### config.mk
export PLATFORM = ihp-sg13g2
export DESIGN_NAME = mips_mem_arbiter_flat
export DESIGN_NICKNAME = d
export VERILOG_FILES = /design/src/rtl/mips_mem_arbiter_if.sv /design/src/rtl/mips_mem_arbiter.sv /design/src/flat_wrapper.sv
export SDC_FILE = /design/constraint.sdc
export NUM_CORES = 1
export LEC_CHECK = 0
export BUFFER_PORTS_ARGS = -buffer_cell sg13g2_buf_2
export CAP_MARGIN = 20
export CORE_MARGIN = 18
export CORE_UTILIZATION = 50
export CTS_BUF_LIST = sg13g2_buf_2
export DETAILED_ROUTE_END_ITERATION = 7
export GPL_ROUTABILITY_DRIVEN = 0
export MAX_ROUTING_LAYER = Metal4
export PLACE_DENSITY = 0.83
export SYNTH_ARGS = -nofsm -noshare
export SYNTH_HDL_FRONTEND = slang
export SYNTH_SLANG_ARGS = --single-unit
### constraint.sdc
create_clock -name clk -period 8.1 [get_ports clk]
set_clock_uncertainty 0.2 [all_clocks]
set_input_delay 1.215 -clock clk [delete_from_list [all_inputs] [get_ports clk]]
set_output_delay 1.215 -clock clk [all_outputs]
set_load 0.005 [all_outputs]
### src/rtl/mips_mem_arbiter_if.sv
// Bundle of the two requester ports and the single-ported memory bus that
// the arbiter sits between. The arbiter uses the master view; the
// environment (CPU ports plus memory slave) drives the other side.
interface mips_mem_arbiter_if;
  // instruction-fetch requester
  logic        i_read;
  logic [31:0] i_address;
  logic [31:0] i_readdata;
  logic        i_ack;
  // data requester
  logic        d_read;
  logic        d_write;
  logic [31:0] d_address;
  logic [31:0] d_writedata;
  logic [3:0]  d_byteenable;
  logic [31:0] d_readdata;
  logic        d_ack;
  // shared memory bus
  logic [31:0] address;
  logic        read;
  logic        write;
  logic [31:0] writedata;
  logic [3:0]  byteenable;
  logic        waitrequest;
  logic [31:0] readdata;
  logic        bus_error;

  modport master (
    input  i_read, i_address, d_read, d_write, d_address, d_writedata,
           d_byteenable, waitrequest, readdata,
    output i_readdata, i_ack, d_readdata, d_ack, address, read, write,
           writedata, byteenable, bus_error
  );

  modport slave (
    output i_read, i_address, d_read, d_write, d_address, d_writedata,
           d_byteenable, waitrequest, readdata,
    input  i_readdata, i_ack, d_readdata, d_ack, address, read, write,
           writedata, byteenable, bus_error
  );
endinterface

### src/rtl/mips_mem_arbiter.sv
// Round-robin arbiter sharing one wait-request memory bus between the
// instruction-fetch and data ports of the MIPS CPU. Every output is a flop;
// a transaction takes at least two cycles (strobe cycle, then ack cycle).
// An optional watchdog aborts a transaction stuck on waitrequest.
module mips_mem_arbiter #(
  parameter int unsigned MAX_WAIT = 32'd0
) (
  input  logic                 clk,
  input  logic                 reset,
  mips_mem_arbiter_if.master   bus
);

  typedef enum logic [1:0] {
    IDLE   = 2'd0,
    BUSY_I = 2'd1,
    BUSY_D = 2'd2
  } state_t;

  localparam logic GRANT_I = 1'b0;
  localparam logic GRANT_D = 1'b1;

  state_t      state_q, state_d;
  logic        last_grant_q, last_grant_d;
  logic [31:0] wait_cnt_q, wait_cnt_d;
  logic [31:0] address_q, address_d;
  logic        read_q, read_d;
  logic        write_q, write_d;
  logic [31:0] writedata_q, writedata_d;
  logic [3:0]  byteenable_q, byteenable_d;
  logic [31:0] i_readdata_q, i_readdata_d;
  logic        i_ack_q, i_ack_d;
  logic [31:0] d_readdata_q, d_readdata_d;
  logic        d_ack_q, d_ack_d;
  logic        bus_error_q, bus_error_d;

  logic        i_elig;
  logic        d_elig;
  logic        grant_i;
  logic        grant_d;
  logic        busy;
  logic        complete;
  logic        timeout;
  logic [31:0] wait_inc;

  // Qualify requests (a port being acked this cycle is masked), pick the winner, decode end of transfer
  always_comb begin
    i_elig   = bus.i_read & ~i_ack_q;
    d_elig   = (bus.d_read | bus.d_write) & ~d_ack_q;
    busy     = (state_q != IDLE) & (read_q | write_q);
    wait_inc = wait_cnt_q + 32'd1;
    complete = busy & ~bus.waitrequest;
    timeout  = busy & bus.waitrequest & (MAX_WAIT != 32'd0) & (wait_inc >= MAX_WAIT);
    grant_i  = 1'b0;
    grant_d  = 1'b0;
    if (state_q == IDLE) begin
      if (i_elig && (!d_elig || (last_grant_q == GRANT_D))) begin
        grant_i = 1'b1;
      end else if (d_elig) begin
        grant_d = 1'b1;
      end else begin
        grant_i = 1'b0;
        grant_d = 1'b0;
      end
    end else begin
      grant_i = 1'b0;
      grant_d = 1'b0;
    end
  end

  // Next-state logic for the transaction FSM and the round-robin pointer
  always_comb begin
    state_d      = state_q;
    last_grant_d = last_grant_q;
    case (state_q)
      IDLE: begin
        if (grant_i) begin
          state_d      = BUSY_I;
          last_grant_d = GRANT_I;
        end else if (grant_d) begin
          state_d      = BUSY_D;
          last_grant_d = GRANT_D;
        end else begin
          state_d = IDLE;
        end
      end
      BUSY_I, BUSY_D: begin
        if (complete || timeout) begin
          state_d = IDLE;
        end else begin
          state_d = state_q;
        end
      end
      default: state_d = IDLE;
    endcase
  end

  // Next values of the registered bus strobes, acks, read data, watchdog and error flag
  always_comb begin
    address_d    = address_q;
    read_d       = read_q;
    write_d      = write_q;
    writedata_d  = writedata_q;
    byteenable_d = byteenable_q;
    i_readdata_d = i_readdata_q;
    d_readdata_d = d_readdata_q;
    i_ack_d      = 1'b0;
    d_ack_d      = 1'b0;
    bus_error_d  = bus_error_q;
    wait_cnt_d   = wait_cnt_q;
    if (grant_i) begin
      address_d    = {bus.i_address[31:2], 2'b00};
      read_d       = 1'b1;
      write_d      = 1'b0;
      byteenable_d = 4'b1111;
      wait_cnt_d   = 32'd0;
    end else if (grant_d) begin
      address_d    = {bus.d_address[31:2], 2'b00};
      byteenable_d = bus.d_byteenable;
      wait_cnt_d   = 32'd0;
      // a write wins over a simultaneous read
      if (bus.d_write) begin
        write_d     = 1'b1;
        read_d      = 1'b0;
        writedata_d = bus.d_writedata;
      end else begin
        write_d = 1'b0;
        read_d  = 1'b1;
      end
    end else if (complete || timeout) begin
      read_d  = 1'b0;
      write_d = 1'b0;
      if (timeout) begin
        bus_error_d = 1'b1;
      end else begin
        bus_error_d = bus_error_q;
      end
      // an aborted transfer returns zero instead of bus data
      if (state_q == BUSY_I) begin
        i_ack_d      = 1'b1;
        i_readdata_d = timeout ? 32'h0000_0000 : bus.readdata;
      end else begin
        d_ack_d = 1'b1;
        if (read_q) begin
          d_readdata_d = timeout ? 32'h0000_0000 : bus.readdata;
        end else begin
          d_readdata_d = d_readdata_q;
        end
      end
    end else if (busy && bus.waitrequest) begin
      wait_cnt_d = wait_inc;
    end else begin
      wait_cnt_d = wait_cnt_q;
    end
  end

  // State and output registers; reset drops the strobes immediately and discards any transfer
  always_ff @(posedge clk or posedge reset) begin
    if (reset) begin
      state_q      <= IDLE;
      last_grant_q <= GRANT_D;
      wait_cnt_q   <= 32'd0;
      address_q    <= 32'd0;
      read_q       <= 1'b0;
      write_q      <= 1'b0;
      writedata_q  <= 32'd0;
      byteenable_q <= 4'd0;
      i_readdata_q <= 32'd0;
      i_ack_q      <= 1'b0;
      d_readdata_q <= 32'd0;
      d_ack_q      <= 1'b0;
      bus_error_q  <= 1'b0;
    end else begin
      state_q      <= state_d;
      last_grant_q <= last_grant_d;
      wait_cnt_q   <= wait_cnt_d;
      address_q    <= address_d;
      read_q       <= read_d;
      write_q      <= write_d;
      writedata_q  <= writedata_d;
      byteenable_q <= byteenable_d;
      i_readdata_q <= i_readdata_d;
      i_ack_q      <= i_ack_d;
      d_readdata_q <= d_readdata_d;
      d_ack_q      <= d_ack_d;
      bus_error_q  <= bus_error_d;
    end
  end

  assign bus.address    = address_q;
  assign bus.read       = read_q;
  assign bus.write      = write_q;
  assign bus.writedata  = writedata_q;
  assign bus.byteenable = byteenable_q;
  assign bus.i_readdata = i_readdata_q;
  assign bus.i_ack      = i_ack_q;
  assign bus.d_readdata = d_readdata_q;
  assign bus.d_ack      = d_ack_q;
  assign bus.bus_error  = bus_error_q;

endmodule

### src/flat_wrapper.sv
// flat-port wrapper written by rule: the top's interface ports become plain ports
module mips_mem_arbiter_flat 
#(
  parameter int unsigned MAX_WAIT = 32'd0
)
  (clk, reset, bus_i_read, bus_i_address, bus_d_read, bus_d_write, bus_d_address, bus_d_writedata, bus_d_byteenable, bus_waitrequest, bus_readdata, bus_i_readdata, bus_i_ack, bus_d_readdata, bus_d_ack, bus_address, bus_read, bus_write, bus_writedata, bus_byteenable, bus_bus_error);
  mips_mem_arbiter_if bus_i ();
  input  logic clk;
  input  logic reset;
  input wire logic [$bits(bus_i.i_read)-1:0] bus_i_read;
  input wire logic [$bits(bus_i.i_address)-1:0] bus_i_address;
  input wire logic [$bits(bus_i.d_read)-1:0] bus_d_read;
  input wire logic [$bits(bus_i.d_write)-1:0] bus_d_write;
  input wire logic [$bits(bus_i.d_address)-1:0] bus_d_address;
  input wire logic [$bits(bus_i.d_writedata)-1:0] bus_d_writedata;
  input wire logic [$bits(bus_i.d_byteenable)-1:0] bus_d_byteenable;
  input wire logic [$bits(bus_i.waitrequest)-1:0] bus_waitrequest;
  input wire logic [$bits(bus_i.readdata)-1:0] bus_readdata;
  output wire logic [$bits(bus_i.i_readdata)-1:0] bus_i_readdata;
  output wire logic [$bits(bus_i.i_ack)-1:0] bus_i_ack;
  output wire logic [$bits(bus_i.d_readdata)-1:0] bus_d_readdata;
  output wire logic [$bits(bus_i.d_ack)-1:0] bus_d_ack;
  output wire logic [$bits(bus_i.address)-1:0] bus_address;
  output wire logic [$bits(bus_i.read)-1:0] bus_read;
  output wire logic [$bits(bus_i.write)-1:0] bus_write;
  output wire logic [$bits(bus_i.writedata)-1:0] bus_writedata;
  output wire logic [$bits(bus_i.byteenable)-1:0] bus_byteenable;
  output wire logic [$bits(bus_i.bus_error)-1:0] bus_bus_error;
  assign bus_i.i_read = bus_i_read;
  assign bus_i.i_address = bus_i_address;
  assign bus_i.d_read = bus_d_read;
  assign bus_i.d_write = bus_d_write;
  assign bus_i.d_address = bus_d_address;
  assign bus_i.d_writedata = bus_d_writedata;
  assign bus_i.d_byteenable = bus_d_byteenable;
  assign bus_i.waitrequest = bus_waitrequest;
  assign bus_i.readdata = bus_readdata;
  assign bus_i_readdata = bus_i.i_readdata;
  assign bus_i_ack = bus_i.i_ack;
  assign bus_d_readdata = bus_i.d_readdata;
  assign bus_d_ack = bus_i.d_ack;
  assign bus_address = bus_i.address;
  assign bus_read = bus_i.read;
  assign bus_write = bus_i.write;
  assign bus_writedata = bus_i.writedata;
  assign bus_byteenable = bus_i.byteenable;
  assign bus_bus_error = bus_i.bus_error;
  mips_mem_arbiter #(.MAX_WAIT(MAX_WAIT)) u_core (.clk(clk), .reset(reset), .bus(bus_i));
endmodule
== After elaboration in Yosys (flattened, before gate mapping) ==
Cells that the tools add are included.

* Bits in writable memories: 0
* Memory bits (read-only): 0
* Flip-flop bits (word level): 139
* Latch bits: 0
* Memories kept: 0

* Bitwise logic cells: 12
* Magnitude comparators: 0
* Mux-type cells: 30
* Multipliers: 0
* Equal/unequal tests: 3
* Reductions and logical operators: 12
* Divide/modulo/power cells: 0
* $add $sub $neg: 0
* Shifts and indexed selects: 0

{| class="wikitable"
|+ Operator list
! cell !! number
|-
| $mux 32 || 2
|-
| $mux 1 || 22
|-
| $mux 4 || 2
|-
| $mux 2 || 3
|-
| $not 1->1 || 6
|-
| $reduce_and 5->1 || 1
|-
| $and 1x1->1 || 4
|-
| $pmux 2 s2 || 1
|-
| $reduce_and 4->1 || 1
|-
| $reduce_bool 2->1 || 2
|-
| $reduce_and 3->1 || 1
|-
| $reduce_bool 3->1 || 1
|-
| $eq 2x1->1 const B || 1
|-
| $eq 2x2->1 const B || 1
|-
| $logic_not 2->1 || 1
|-
| $ne 2x1->1 const B || 1
|-
| $or 1x1->1 || 2
|-
| $reduce_and 2->1 || 1
|-
| $reduce_or 2->1 || 1
|-
| $logic_and 1x1->1 || 1
|-
| $logic_not 1->1 || 1
|-
| $logic_or 1x1->1 || 1
|}

== Longest topological paths before layout ==
Gate-level depths: netlist of run 1.

* Depth after elaboration: 10
* Mapped depth: 7
* Depth with buffers taken out: 4

== Worst setup path after synthesis of run 1 ==
Ideal clock, no wire load.

* Path kind: input-to-reg
* From: input bus_d_write
* To: register u_core.writedata_q[10], in the netlist u_core.bus.writedata[10]
* Arrival time: 1.895 ns
* Library setup time: 0.122 ns
* Cell stages on the path: 7
* Required time: 7.778 ns
* Path slack: 5.884 ns
* Cell sequence: or2_1 -> buf_8 -> a21oi_2 -> nor3_2 -> buf_4 -> buf_8 -> mux2_1

* Longest elaborated chain between the ends: 9
* Elaborated cells between the ends (all ways): 12
* Those cells by class: mux: 5; bitwise: 3; reduce/logical: 4

{| class="wikitable"
|+ Ends and longest elaborated chain
! element !! line !! text
|-
| from (decl) || flat_wrapper.sv:13 || <nowiki>input wire logic [$bits(bus_i.d_write)-1:0] bus_d_write;</nowiki>
|-
| $or 1x1->1 || mips_mem_arbiter.sv:48 || <nowiki>d_elig = (bus.d_read | bus.d_write) & ~d_ack_q;</nowiki>
|-
| $and 1x1->1 || mips_mem_arbiter.sv:48 ||
|-
| $logic_not 1->1 || mips_mem_arbiter.sv:56 || <nowiki>if (i_elig && (!d_elig || (last_grant_q == GRANT_D))) begin</nowiki>
|-
| $logic_or 1x1->1 || mips_mem_arbiter.sv:56 ||
|-
| $logic_and 1x1->1 || mips_mem_arbiter.sv:56 ||
|-
| $mux 1 || mips_mem_arbiter.sv:56 ||
|-
| $mux 1 || mips_mem_arbiter.sv:55 || <nowiki>if (state_q == IDLE) begin</nowiki>
|-
| $not 1->1 (no source line) || n/a ||
|-
| $reduce_and 3->1 (no source line) (*) || n/a ||
|-
| to (signal assigned) || mips_mem_arbiter.sv:179 || <nowiki>writedata_q <= writedata_d;</nowiki>
|-
| to (decl) || mips_mem_arbiter.sv:28 || <nowiki>logic [31:0] writedata_q, writedata_d;</nowiki>
|}

Every way passes the cells marked *; elsewhere a longest branch is shown, timed or not.
A chain may end at the register's enable or synchronous reset.

== Worst setup path after layout of run 1 ==
* From: input bus_d_write
* To: register u_core.address_q[6], in the netlist u_core.bus.address[6]

* Longest elaborated chain between the ends: 8
* Elaborated cells between the ends (all ways): 12
* Those cells by class: mux: 6; bitwise: 2; reduce/logical: 4

{| class="wikitable"
|+ Ends and longest elaborated chain
! element !! line !! text
|-
| $or 1x1->1 (*) || mips_mem_arbiter.sv:48 ||
|-
| $and 1x1->1 (*) || mips_mem_arbiter.sv:48 ||
|-
| $logic_not 1->1 || mips_mem_arbiter.sv:56 ||
|-
| $logic_or 1x1->1 || mips_mem_arbiter.sv:56 ||
|-
| $logic_and 1x1->1 || mips_mem_arbiter.sv:56 ||
|-
| $mux 1 || mips_mem_arbiter.sv:56 ||
|-
| $mux 1 || mips_mem_arbiter.sv:55 ||
|-
| $mux 32 or $reduce_bool 2->1 (tied branches) || n/a ||
|-
| to (signal assigned) || mips_mem_arbiter.sv:176 || <nowiki>address_q <= address_d;</nowiki>
|-
| to (decl) || mips_mem_arbiter.sv:25 || <nowiki>logic [31:0] address_q, address_d;</nowiki>
|}

Marks and branches as above.

==> results.yml, run 1 <==
status:
  outcome: "complete, but fails checks"
  violations: "max-fanout violations"
timing:
  rsz0062_at_grt: "false"
  period_share_pct: 32.6
  finalMaxSlewViolations: 0
  setup_ws_ns: 5.46
  holdWs_ns: 0.121
  setup_viol: 0
  max_freq_mhz: 379
  fin_crit_ns: 2.64
  tightestPinTransition_ns: 0.462
  hold_viol_final: 0
  fin_tns_setup_ns: 0
  slew_headroom_pct: 81.6
  drv_fanout: 1
detailed_routing:
  vias: 4665
  wirelength_um: 26100
  dr.pass1.iters: 4
  dr_wl_metal4_um: 441
  drc: 0
  drtIter0Drc: 196
  drt-wirelength-per-cell_um: 31.7
  metal2_length_um: 13100
  ant_nets: 0
  dr_wl_metal3_um: 12600
  vias_per_cell: 5.66
  top_layer: "Metal4"
worst_setup_path:
  crit_family: "buffers and inverters"
  critPathMaxFanout: 8
  slowest_delay_ns: 0.20
  cpMaxStageDelayCell: "or2_1"
  cp.arrival_ns: 2.72
  cp-start-kind: "input port"
  ff2ff_path_depth: 7
  crit_path_end_kind: "flip-flop"
  worst-r2r-setup-slack_ns: 6.27
  r2r_end: "u_core.bus.writedata[20]"
  cp_common_cell: "buf_1"
  cp_num_buf_inv: 6
  crit_chain: "buf_2 > or2_1 > a21oi_2 > buf_1 > buf_1 > buf_1 > buf_1 > buf_1 > and3_1 > or3_1"
  path_class: "input port to flip-flop"
  r2r-start: "u_core.last_grant_q"
  worst_ep_required_time_ns: 8.18
floorplanning:
  dieArea_mm2: 0.0347
  core_area_mm2: 0.0221
  io_pins: 275
  rows: 39
  initial_core_util_pct: 51.1
  fp.dieH_um: 186
  nWellTaps: 0
  chipWidth_um: 186
clock_tree:
  clk_pin_slew_worst_paths_ns: 0.05
  insertion_delay_ns: 0.40
  cts_sinks: 137
  cts_max_level: 5
  cts_tree: "done"
  ctsHoldBuffers: 0
  cts_root_buf: "buf_2"
  cts_setup_buffers: 0
  cts_resized: 0
  numCtsBuffers: 49
  clock_path_buffers: 3
hold_path:
  hold_start: "u_core.bus.d_readdata[9]"
  hold_class: "flip-flop to flip-flop"
  min_to: "u_core.bus.d_readdata[9]"
  hold_depth: 1
place:
  preCtsSetupSlack_ns: 5.06
  dp_hpwl_um: 21500
  placedCellCount: 766
  portBuffers: 267
  placed_cell_area_mm2: 0.0134
global_route:
  grt_pass1_vias: 5250
  antenna_found_initial: 0
  grt_pass1_wl_um: 38600
  grt_max_degree: 17
  track_usage_pct: 13.6
  gr-total-overflow: 0
yosys:
  syn_avg_cell_area_um2: 23.7
  synth_cell_types: 27
  yosysWarnings: 1
  synth_area_mm2: 0.0113
  ys_ff_latch: 137
  synthCells: 475
  synth_seq_area_share_pct: 59.5
pwr:
  p_seq_share_pct: 58.0
  cellInternalPower_uw: 1940
  vdd_drop_max_mv: 1.38
  power.leakage_uw: 0.607
  p_sw_uw: 634
  p_comb_share_pct: 30.7
  clockPowerShare_pct: 11.3
  p_per_area_mw_per_mm2: 185
  switching_share_pct: 24.6
layout:
  fin_cells: 824
  layout_commonest_cell: "buf_2"
  postLayoutCellArea_mm2: 0.0139
  n_fill_cell: 1076
  diodes: 0
  synthToLayoutAreaGrowth_pct: 23.5
  final_net_count: 955
  drive_above_1_share_pct: 38.7
  final_cell_mix: "buf_2, dfrbpq_1, mux2_1, buf_1, inv_1"
flow_run:
  maxCapViolCount: 0
worst max path at each step:
stage | from | endpoint | depth (start not counted)
global placement | bus_d_write | u_core.bus.address[9] | 10
CTS | bus_d_write | u_core.bus.address[8] | 10
global route | bus_d_write | u_core.bus.address[8] | 10
detailed placement | bus_d_write | u_core.bus.address[5] | 10
floorplan | reset | u_core.bus.address[10] | 1
finish | bus_d_write | u_core.bus.address[6] | 10
power groups by stage:
stage	clock network, µW	logic [µW]	registers, µW
finish	291	791	1490
detailed placement	0	796	1510
global placement	0	770	1490
global route	325	863	1520
CTS	293	797	1500
floorplan	0	489	1490
routing by layer:
| metal | vias to the layer above | global-route usage, % |
|---|---|---|
| Metal3 | 97 | 16.5 |
| Metal1 | 2453 | - |
| Metal2 | 2115 | 23.3 |
| Metal5 | - | - |
| Metal4 | 0 | 0.104 |
cells in the mapped netlist:
library cell / instances / area share, %
a21o_1: 1 / 0.11
a21oi_2: 1 / 0.13
a221oi_1: 32 / 4.1
a22oi_1: 1 / 0.096
and2_1: 33 / 2.7
and3_1: 31 / 3.5
buf_1: 10 / 0.64
buf_16: 4 / 1.6
buf_2: 10 / 0.80
buf_4: 5 / 0.64
buf_8: 14 / 2.9
dfrbpq_1: 137 / 59
inv_1: 34 / 1.6
mux2_1: 96 / 15
nand2_1: 10 / 0.64
nand2b_1: 2 / 0.16
nand3_1: 4 / 0.32
nand3b_1: 1 / 0.11
nor2_1: 3 / 0.19
nor2_2: 1 / 0.097
nor2b_1: 2 / 0.16
nor3_1: 4 / 0.32
nor3_2: 1 / 0.14
o21ai_1: 2 / 0.16
or2_1: 4 / 0.32
or3_1: 31 / 3.5
tielo: 1 / 0.064
metrics by stage:
stage,total power (µW),utilization (%)
finish,2580,63.1
global route,2710,63.1
CTS,2590,63.1
detailed placement,2300,60.9
global placement,2260,60.9
floorplan,1980,-
state kept, by name, summed over array words and instances (netlist names), 2 cells and up:
| signal | count |
|---|---|
| u_core.state_q | 2 |
| u_core.bus.address | 30 |
| u_core.bus.byteenable | 4 |
| u_core.bus.d_readdata | 32 |
| u_core.bus.writedata | 32 |
| u_core.bus.i_readdata | 32 |
logic make-up (layout without fill, tap and decap cells):
| family | count (synthesis) | after routing | share of synthesized area, % |
|---|---|---|---|
| and+or+nand+nor | 127 | 127 | 12.1 |
| AOI/OAI and AO/OA | 37 | 37 | 4.62 |
| buffers and inverters | 77 | 424 | 8.27 |
| DFF | 137 | 137 | 59.5 |
| muxes | 96 | 96 | 15.4 |
| other | 1 | 3 | 0.0643 |
area by class of cell:
type,count,area (µm²),area share [%]
tie,3,21.8,0.156
inverter,34,185,1.33
timing repair buffer,332,2890,20.8
multi-input combinational,260,3630,26.0
clock inverter,9,49.0,0.352
sequential,137,6710,48.2
clock buffer,49,445,3.19
(Power assumes the default switching activity.)
==> run 2: changes to the inputs <==
CORE_UTILIZATION = 46   (was 50)
PLACE_DENSITY = 0.8   (was 0.83)
clock period = 2.15 ns   (was 8.1 ns; I/O delays follow)
==> results.yml, run 2 (synthesized netlist as in run 1, its figures left out) <==
floorplanning:
  core_area_mm2: 0.0242
  rows: 41
  fp.dieH_um: 193
  dieArea_mm2: 0.0371
  initial_core_util_pct: 46.7
  io_pins: 275
  chipWidth_um: 193
  nWellTaps: 0
clock_tree:
  cts_setup_buffers: 0
  cts_sinks: 137
  clock_path_buffers: 3
  insertion_delay_ns: 0.43
  clk_pin_slew_worst_paths_ns: 0.05
  numCtsBuffers: 49
  cts_max_level: 5
  cts_tree: "done"
  cts_root_buf: "buf_2"
status:
  outcome: "complete, but fails checks"
  violations: "max-fanout violations"
worst_setup_path:
  critPathMaxFanout: 8
  worst_ep_required_time_ns: 2.26
  startpoint: "bus_d_write"
  r2r_end: "u_core.bus.address[25]"
  cp-start-kind: "input port"
  r2r-start: "u_core.state_q[0]"
  path_class: "input port to flip-flop"
  worst-r2r-setup-slack_ns: 0.16
  ff2ff_path_depth: 7
  cp.arrival_ns: 2.20
  crit_path_end_kind: "flip-flop"
global_route:
  grt_max_degree: 17
  antenna_found_initial: 0
  grt_pass1_wl_um: 45500
  grt_pass1_vias: 5957
  gr-total-overflow: 0
  track_usage_pct: 15.1
detailed_routing:
  drtIter0Drc: 340
  vias: 5619
  dr.pass1.iters: 4
  drc: 0
  drt-wirelength-per-cell_um: 31.8
  ant_nets: 0
  wirelength_um: 30700
  vias_per_cell: 5.83
flow_run:
  maxCapViolCount: 0
timing:
  drv_fanout: 1
  finalMaxSlewViolations: 0
  fin_tns_setup_ns: 0
  fin_crit_ns: 2.09
  setup_viol: 0
  period_share_pct: 97.4
  slew_headroom_pct: 83.4
  hold_viol_final: 0
  max_freq_mhz: 478
  rsz0062_at_grt: "false"
  tightestPinTransition_ns: 0.415
pwr:
  power.leakage_uw: 0.659
  vdd_drop_max_mv: 6.98
  p_per_area_mw_per_mm2: 644
layout:
  synthToLayoutAreaGrowth_pct: 43.3
  fin_cells: 964
  final_net_count: 1095
  diodes: 0
  n_fill_cell: 1016
  final_cell_mix: "buf_2, dfrbpq_1, dlygate4sd3_1, mux2_1, buf_1"
  drive_above_1_share_pct: 34.3
  layout_commonest_cell: "buf_2"
hold_path:
  min_to: "u_core.bus.i_readdata[31]"
  hold_start: "u_core.bus.i_readdata[31]"
  hold_class: "flip-flop to flip-flop"
  hold_depth: 1
place:
  portBuffers: 267
  dp_hpwl_um: 20800
  placedCellCount: 776
-- run 2: cell count changes in the layout (fill, tap and decap cells not counted) --
cell	before	now
buf_2	316	324
inv_2	0	1
dlygate4sd3_1	0	130
nor3_2	1	2
buf_4	0	2
inv_1	43	42
nor3_1	4	3
-- run 2: critical path, stage by stage --
cell           delay [ns]
dlygate4sd3_1        0.37
buf_2                0.09
or2_1                0.12
a21oi_2              0.12
buf_1                0.18
buf_1                0.15
buf_1                0.17
a221oi_1             0.12
or3_1                0.15
dlygate4sd3_1        0.39
-- run 2: how the worst max path moves through the flow --
| stage | to | slack (ns) | depth (start not counted) |
|---|---|---|---|
| global route | u_core.bus.address[6] | 0.05 | 10 |
| finish | u_core.bus.address[6] | 0.06 | 10 |
| detailed placement | u_core.bus.writedata[19] | 0.28 | 7 |
| floorplan | u_core.bus.address[10] | 0.22 | 1 |
| global placement | u_core.bus.address[5] | 0.49 | 8 |
| CTS | u_core.bus.address[6] | 0.12 | 10 |
-- run 2: repair_timing --
action	4_1_cts	5_1_grt
hold buffers	130	0
endpoints found under the hold margin	132	0
resized for setup	0	1
endpoints found under the setup margin	0	5
-- run 2: metrics by stage --
| step | hold slack (ns) | cell area, µm² | setup WS (ns) | util (%) | power, µW |
|---|---|---|---|---|---|
| 3_3_place_gp | 0.103 | 13500 | 0.488 | 56.0 | 8540 |
| 3_5_place_dp | 0.109 | 13500 | 0.285 | 56.0 | 8680 |
| 5_1_grt | 0.127 | 16200 | 0.0486 | 66.9 | 10900 |
| 4_1_cts | 0.122 | 16200 | 0.124 | 66.8 | 10300 |
| 2_1_floorplan | 0.0978 | 11300 | 0.224 | - | 7430 |
| 6_report | 0.124 | 16200 | 0.0565 | 66.9 | 10400 |
-- run 2: report_power, final --
group / internal, µW / total (µW) / switching (µW)
sequential: 5170 / 5650 / 484
combinational: 2230 / 3660 / 1440
clock: 460 / 1100 / 641
-- run 2: final cells by class --
type	count	area, µm²	area share [%]
Sequential cell	137	6710	41.5
Timing Repair Buffer	472	5120	31.7
Multi-Input combinational cell	260	3640	22.5
Clock buffer	49	445	2.75
Inverter	34	187	1.16
Clock inverter	9	49.0	0.303
Tie cell	3	21.8	0.135
-- run 2: layer usage --
layer	wire length (µm)	global-route usage (%)
Metal3	12900	15.9
Metal5	0	-
Metal2	16700	28.8
Metal4	1080	0.265
==> run 3: changes to the inputs <==
ABC_AREA = 1   (was unset)
CORE_UTILIZATION = 50   (was 46)
PLACE_DENSITY = 0.84   (was 0.8)
clock period = 2.2 ns   (was 2.15 ns; I/O delays follow)
==> results.yml, run 3 <==
global_route:
  grt_pass1_vias: 6207
  grt_pass1_wl_um: 49100
  track_usage_pct: 18.3
  grt_max_degree: 17
  gr-total-overflow: 0
  antenna_found_initial: 0
worst_setup_path:
  critPathMaxFanout: 8
  slowest_delay_ns: 0.39
  worst-r2r-setup-slack_ns: 0.16
  path_class: "input port to flip-flop"
  cp.arrival_ns: 2.29
  cp_common_cell: "buf_1"
  cp-start-kind: "input port"
  worst_ep_required_time_ns: 2.28
  cpMaxStageDelayCell: "dlygate4sd3_1"
  crit_chain: "dlygate4sd3_1 > buf_2 > nor2_1 > nor2b_2 > nand2_1 > nand2_2 > buf_1 > buf_1 > buf_1 > nand3_1 > nand3_1 > dlygate4sd3_1"
  crit_path_end_kind: "flip-flop"
layout:
  multi_input_area_mm2: 0.00296
  drive_above_1_share_pct: 30.4
  synthToLayoutAreaGrowth_pct: 48.3
  n_fill_cell: 799
  final_net_count: 1239
  layout_commonest_cell: "buf_2"
  regArea_mm2: 0.00671
  final_cell_mix: "buf_2, dfrbpq_1, dlygate4sd3_1, nand2_1, o21ai_1"
  diodes: 0
detailed_routing:
  ant_nets: 0
  wirelength_um: 33300
  drt-wirelength-per-cell_um: 30.0
  drtIter0Drc: 588
  drc: 0
  vias_per_cell: 5.85
  vias: 6481
  dr.pass1.iters: 5
timing:
  fin_crit_ns: 2.21
  hold_viol_final: 0
  finalMaxSlewViolations: 0
  tightestPinTransition_ns: 0.237
  drv_fanout: 1
  max_freq_mhz: 453
  setup_viol: 1
  fin_tns_setup_ns: -0.00667
  setup_ws_ns: -0.00667
  slew_headroom_pct: 90.6
  period_share_pct: 100
yosys:
  synth_commonest_cells: "dfrbpq_1, nand2_1, o21ai_1"
  yosysWarnings: 1
  yosysMostFrequentCell: "dfrbpq_1"
  synthCells: 606
  synth_area_mm2: 0.0107
  ys_ff_latch: 137
  synth_cell_types: 22
  synth_top_flop_cell: "dfrbpq_1"
  synth_top_cell_by_area: "dfrbpq_1"
  synth_seq_area_share_pct: 62.9
  synth_top_area_share_pct: 62.9
  syn_avg_cell_area_um2: 17.6
  yosys-top-cells-area: "dfrbpq_1, o21ai_1, nand2_1"
clock_tree:
  clock_path_buffers: 3
  cts_max_level: 5
  cts_root_buf: "buf_2"
  cts_tree: "done"
  clk_pin_slew_worst_paths_ns: 0.06
  numCtsBuffers: 49
  cts_sinks: 137
  insertion_delay_ns: 0.42
flow_run:
  maxCapViolCount: 0
hold_path:
  hold_class: "flip-flop to flip-flop"
floorplanning:
  rows: 38
  nWellTaps: 0
  core_area_mm2: 0.0209
  dieArea_mm2: 0.0331
  fp.dieH_um: 182
  io_pins: 275
  chipWidth_um: 182
  initial_core_util_pct: 51.1
status:
  violations: "max-fanout violations, negative setup slack"
  outcome: "complete, but fails checks"
pwr:
  power_uw: 9510
  cellInternalPower_uw: 6940
  p_comb_share_pct: 32.2
  switching_share_pct: 27.0
  vdd_drop_max_mv: 6.76
  p_seq_share_pct: 56.1
  clockPowerShare_pct: 11.7
  power.leakage_uw: 0.471
  p_sw_uw: 2570
  p_per_area_mw_per_mm2: 601
place:
  dp_hpwl_um: 20500
  portBuffers: 267
run 3: worst paths after layout:
kind                                      startpoint                   endpoint  cells after the start
max                                      bus_d_write     u_core.bus.address[17]                     12
min                        u_core.bus.d_readdata[21]  u_core.bus.d_readdata[21]                      2
max reg2reg                         u_core.bus.d_ack     u_core.bus.address[17]                     10
min reg2reg                u_core.bus.d_readdata[21]  u_core.bus.d_readdata[21]                      2
max in group asynchronous                      reset   u_core.bus.d_readdata[7]                      5
min in group asynchronous                      reset   u_core.bus.writedata[30]                      3
run 3: repair_timing:
item	CTS	global route
hold endpoints to repair	132	0
resized for setup	0	3
setup buffers	0	3
endpoints found under the setup margin	0	8
hold buffers	130	0
run 3: layout make-up:
type                    instances  share of cell area, %
flip-flops and latches        137                   42.4
repair buffers                485                   32.8
multi-input cells             346                   18.7
inverters                      79                   2.82
clock buffers                  49                   2.81
clock inverters                 9                  0.310
tie cells                       3                  0.138
run 3: metrics by stage:
stage | setup slack [ns] | hold WS, ns | instance area (µm²) | cells | util (%)
finish | -0.00667 | 0.0922 | 15800 | 1108 | 75.7
detailed placement | 0.461 | 0.0802 | 13200 | 917 | 63.1
global route | -0.00834 | 0.0924 | 15800 | 1108 | 75.7
floorplan | 0.266 | 0.0742 | 10700 | 608 | -
CTS | 0.125 | 0.0954 | 15800 | 1105 | 75.6
global placement | 0.460 | 0.0762 | 13200 | 917 | 63.1
run 3: power groups by stage:
stage | Clock (µW) | Combinational, µW | Sequential, µW
2_1_floorplan | 0 | 1140 | 5290
3_3_place_gp | 0 | 2280 | 5300
3_5_place_dp | 0 | 2350 | 5340
4_1_cts | 1090 | 2880 | 5290
5_1_grt | 1230 | 3330 | 5400
6_report | 1110 | 3070 | 5330
run 3: kinds of logic (layout without fill, tap and decap cells):
group                  count (synthesis)  in the layout  share of synthesized area, %
buffers and inverters                122            622                          9.31
AND/OR/NAND/NOR                      237            237                          18.3
other                                  1              3                        0.0681
AO/OA/AOI/OAI                        109            109                          9.39
flip-flops                           137            137                          62.9
run 3: worst max-delay path, delay by kind of cell:
kind | cells | cell delay, ns
and+or+nand+nor | 6 | 0.57
buffers and inverters | 6 | 1.39
run 3: routing by layer:
metal	share of wire [%]	wire (µm)	GRT usage, %
Metal5	0	0	-
Metal4	7.9	2620	1.07
Metal3	39	13000	17.3
Metal2	53	17700	36.8
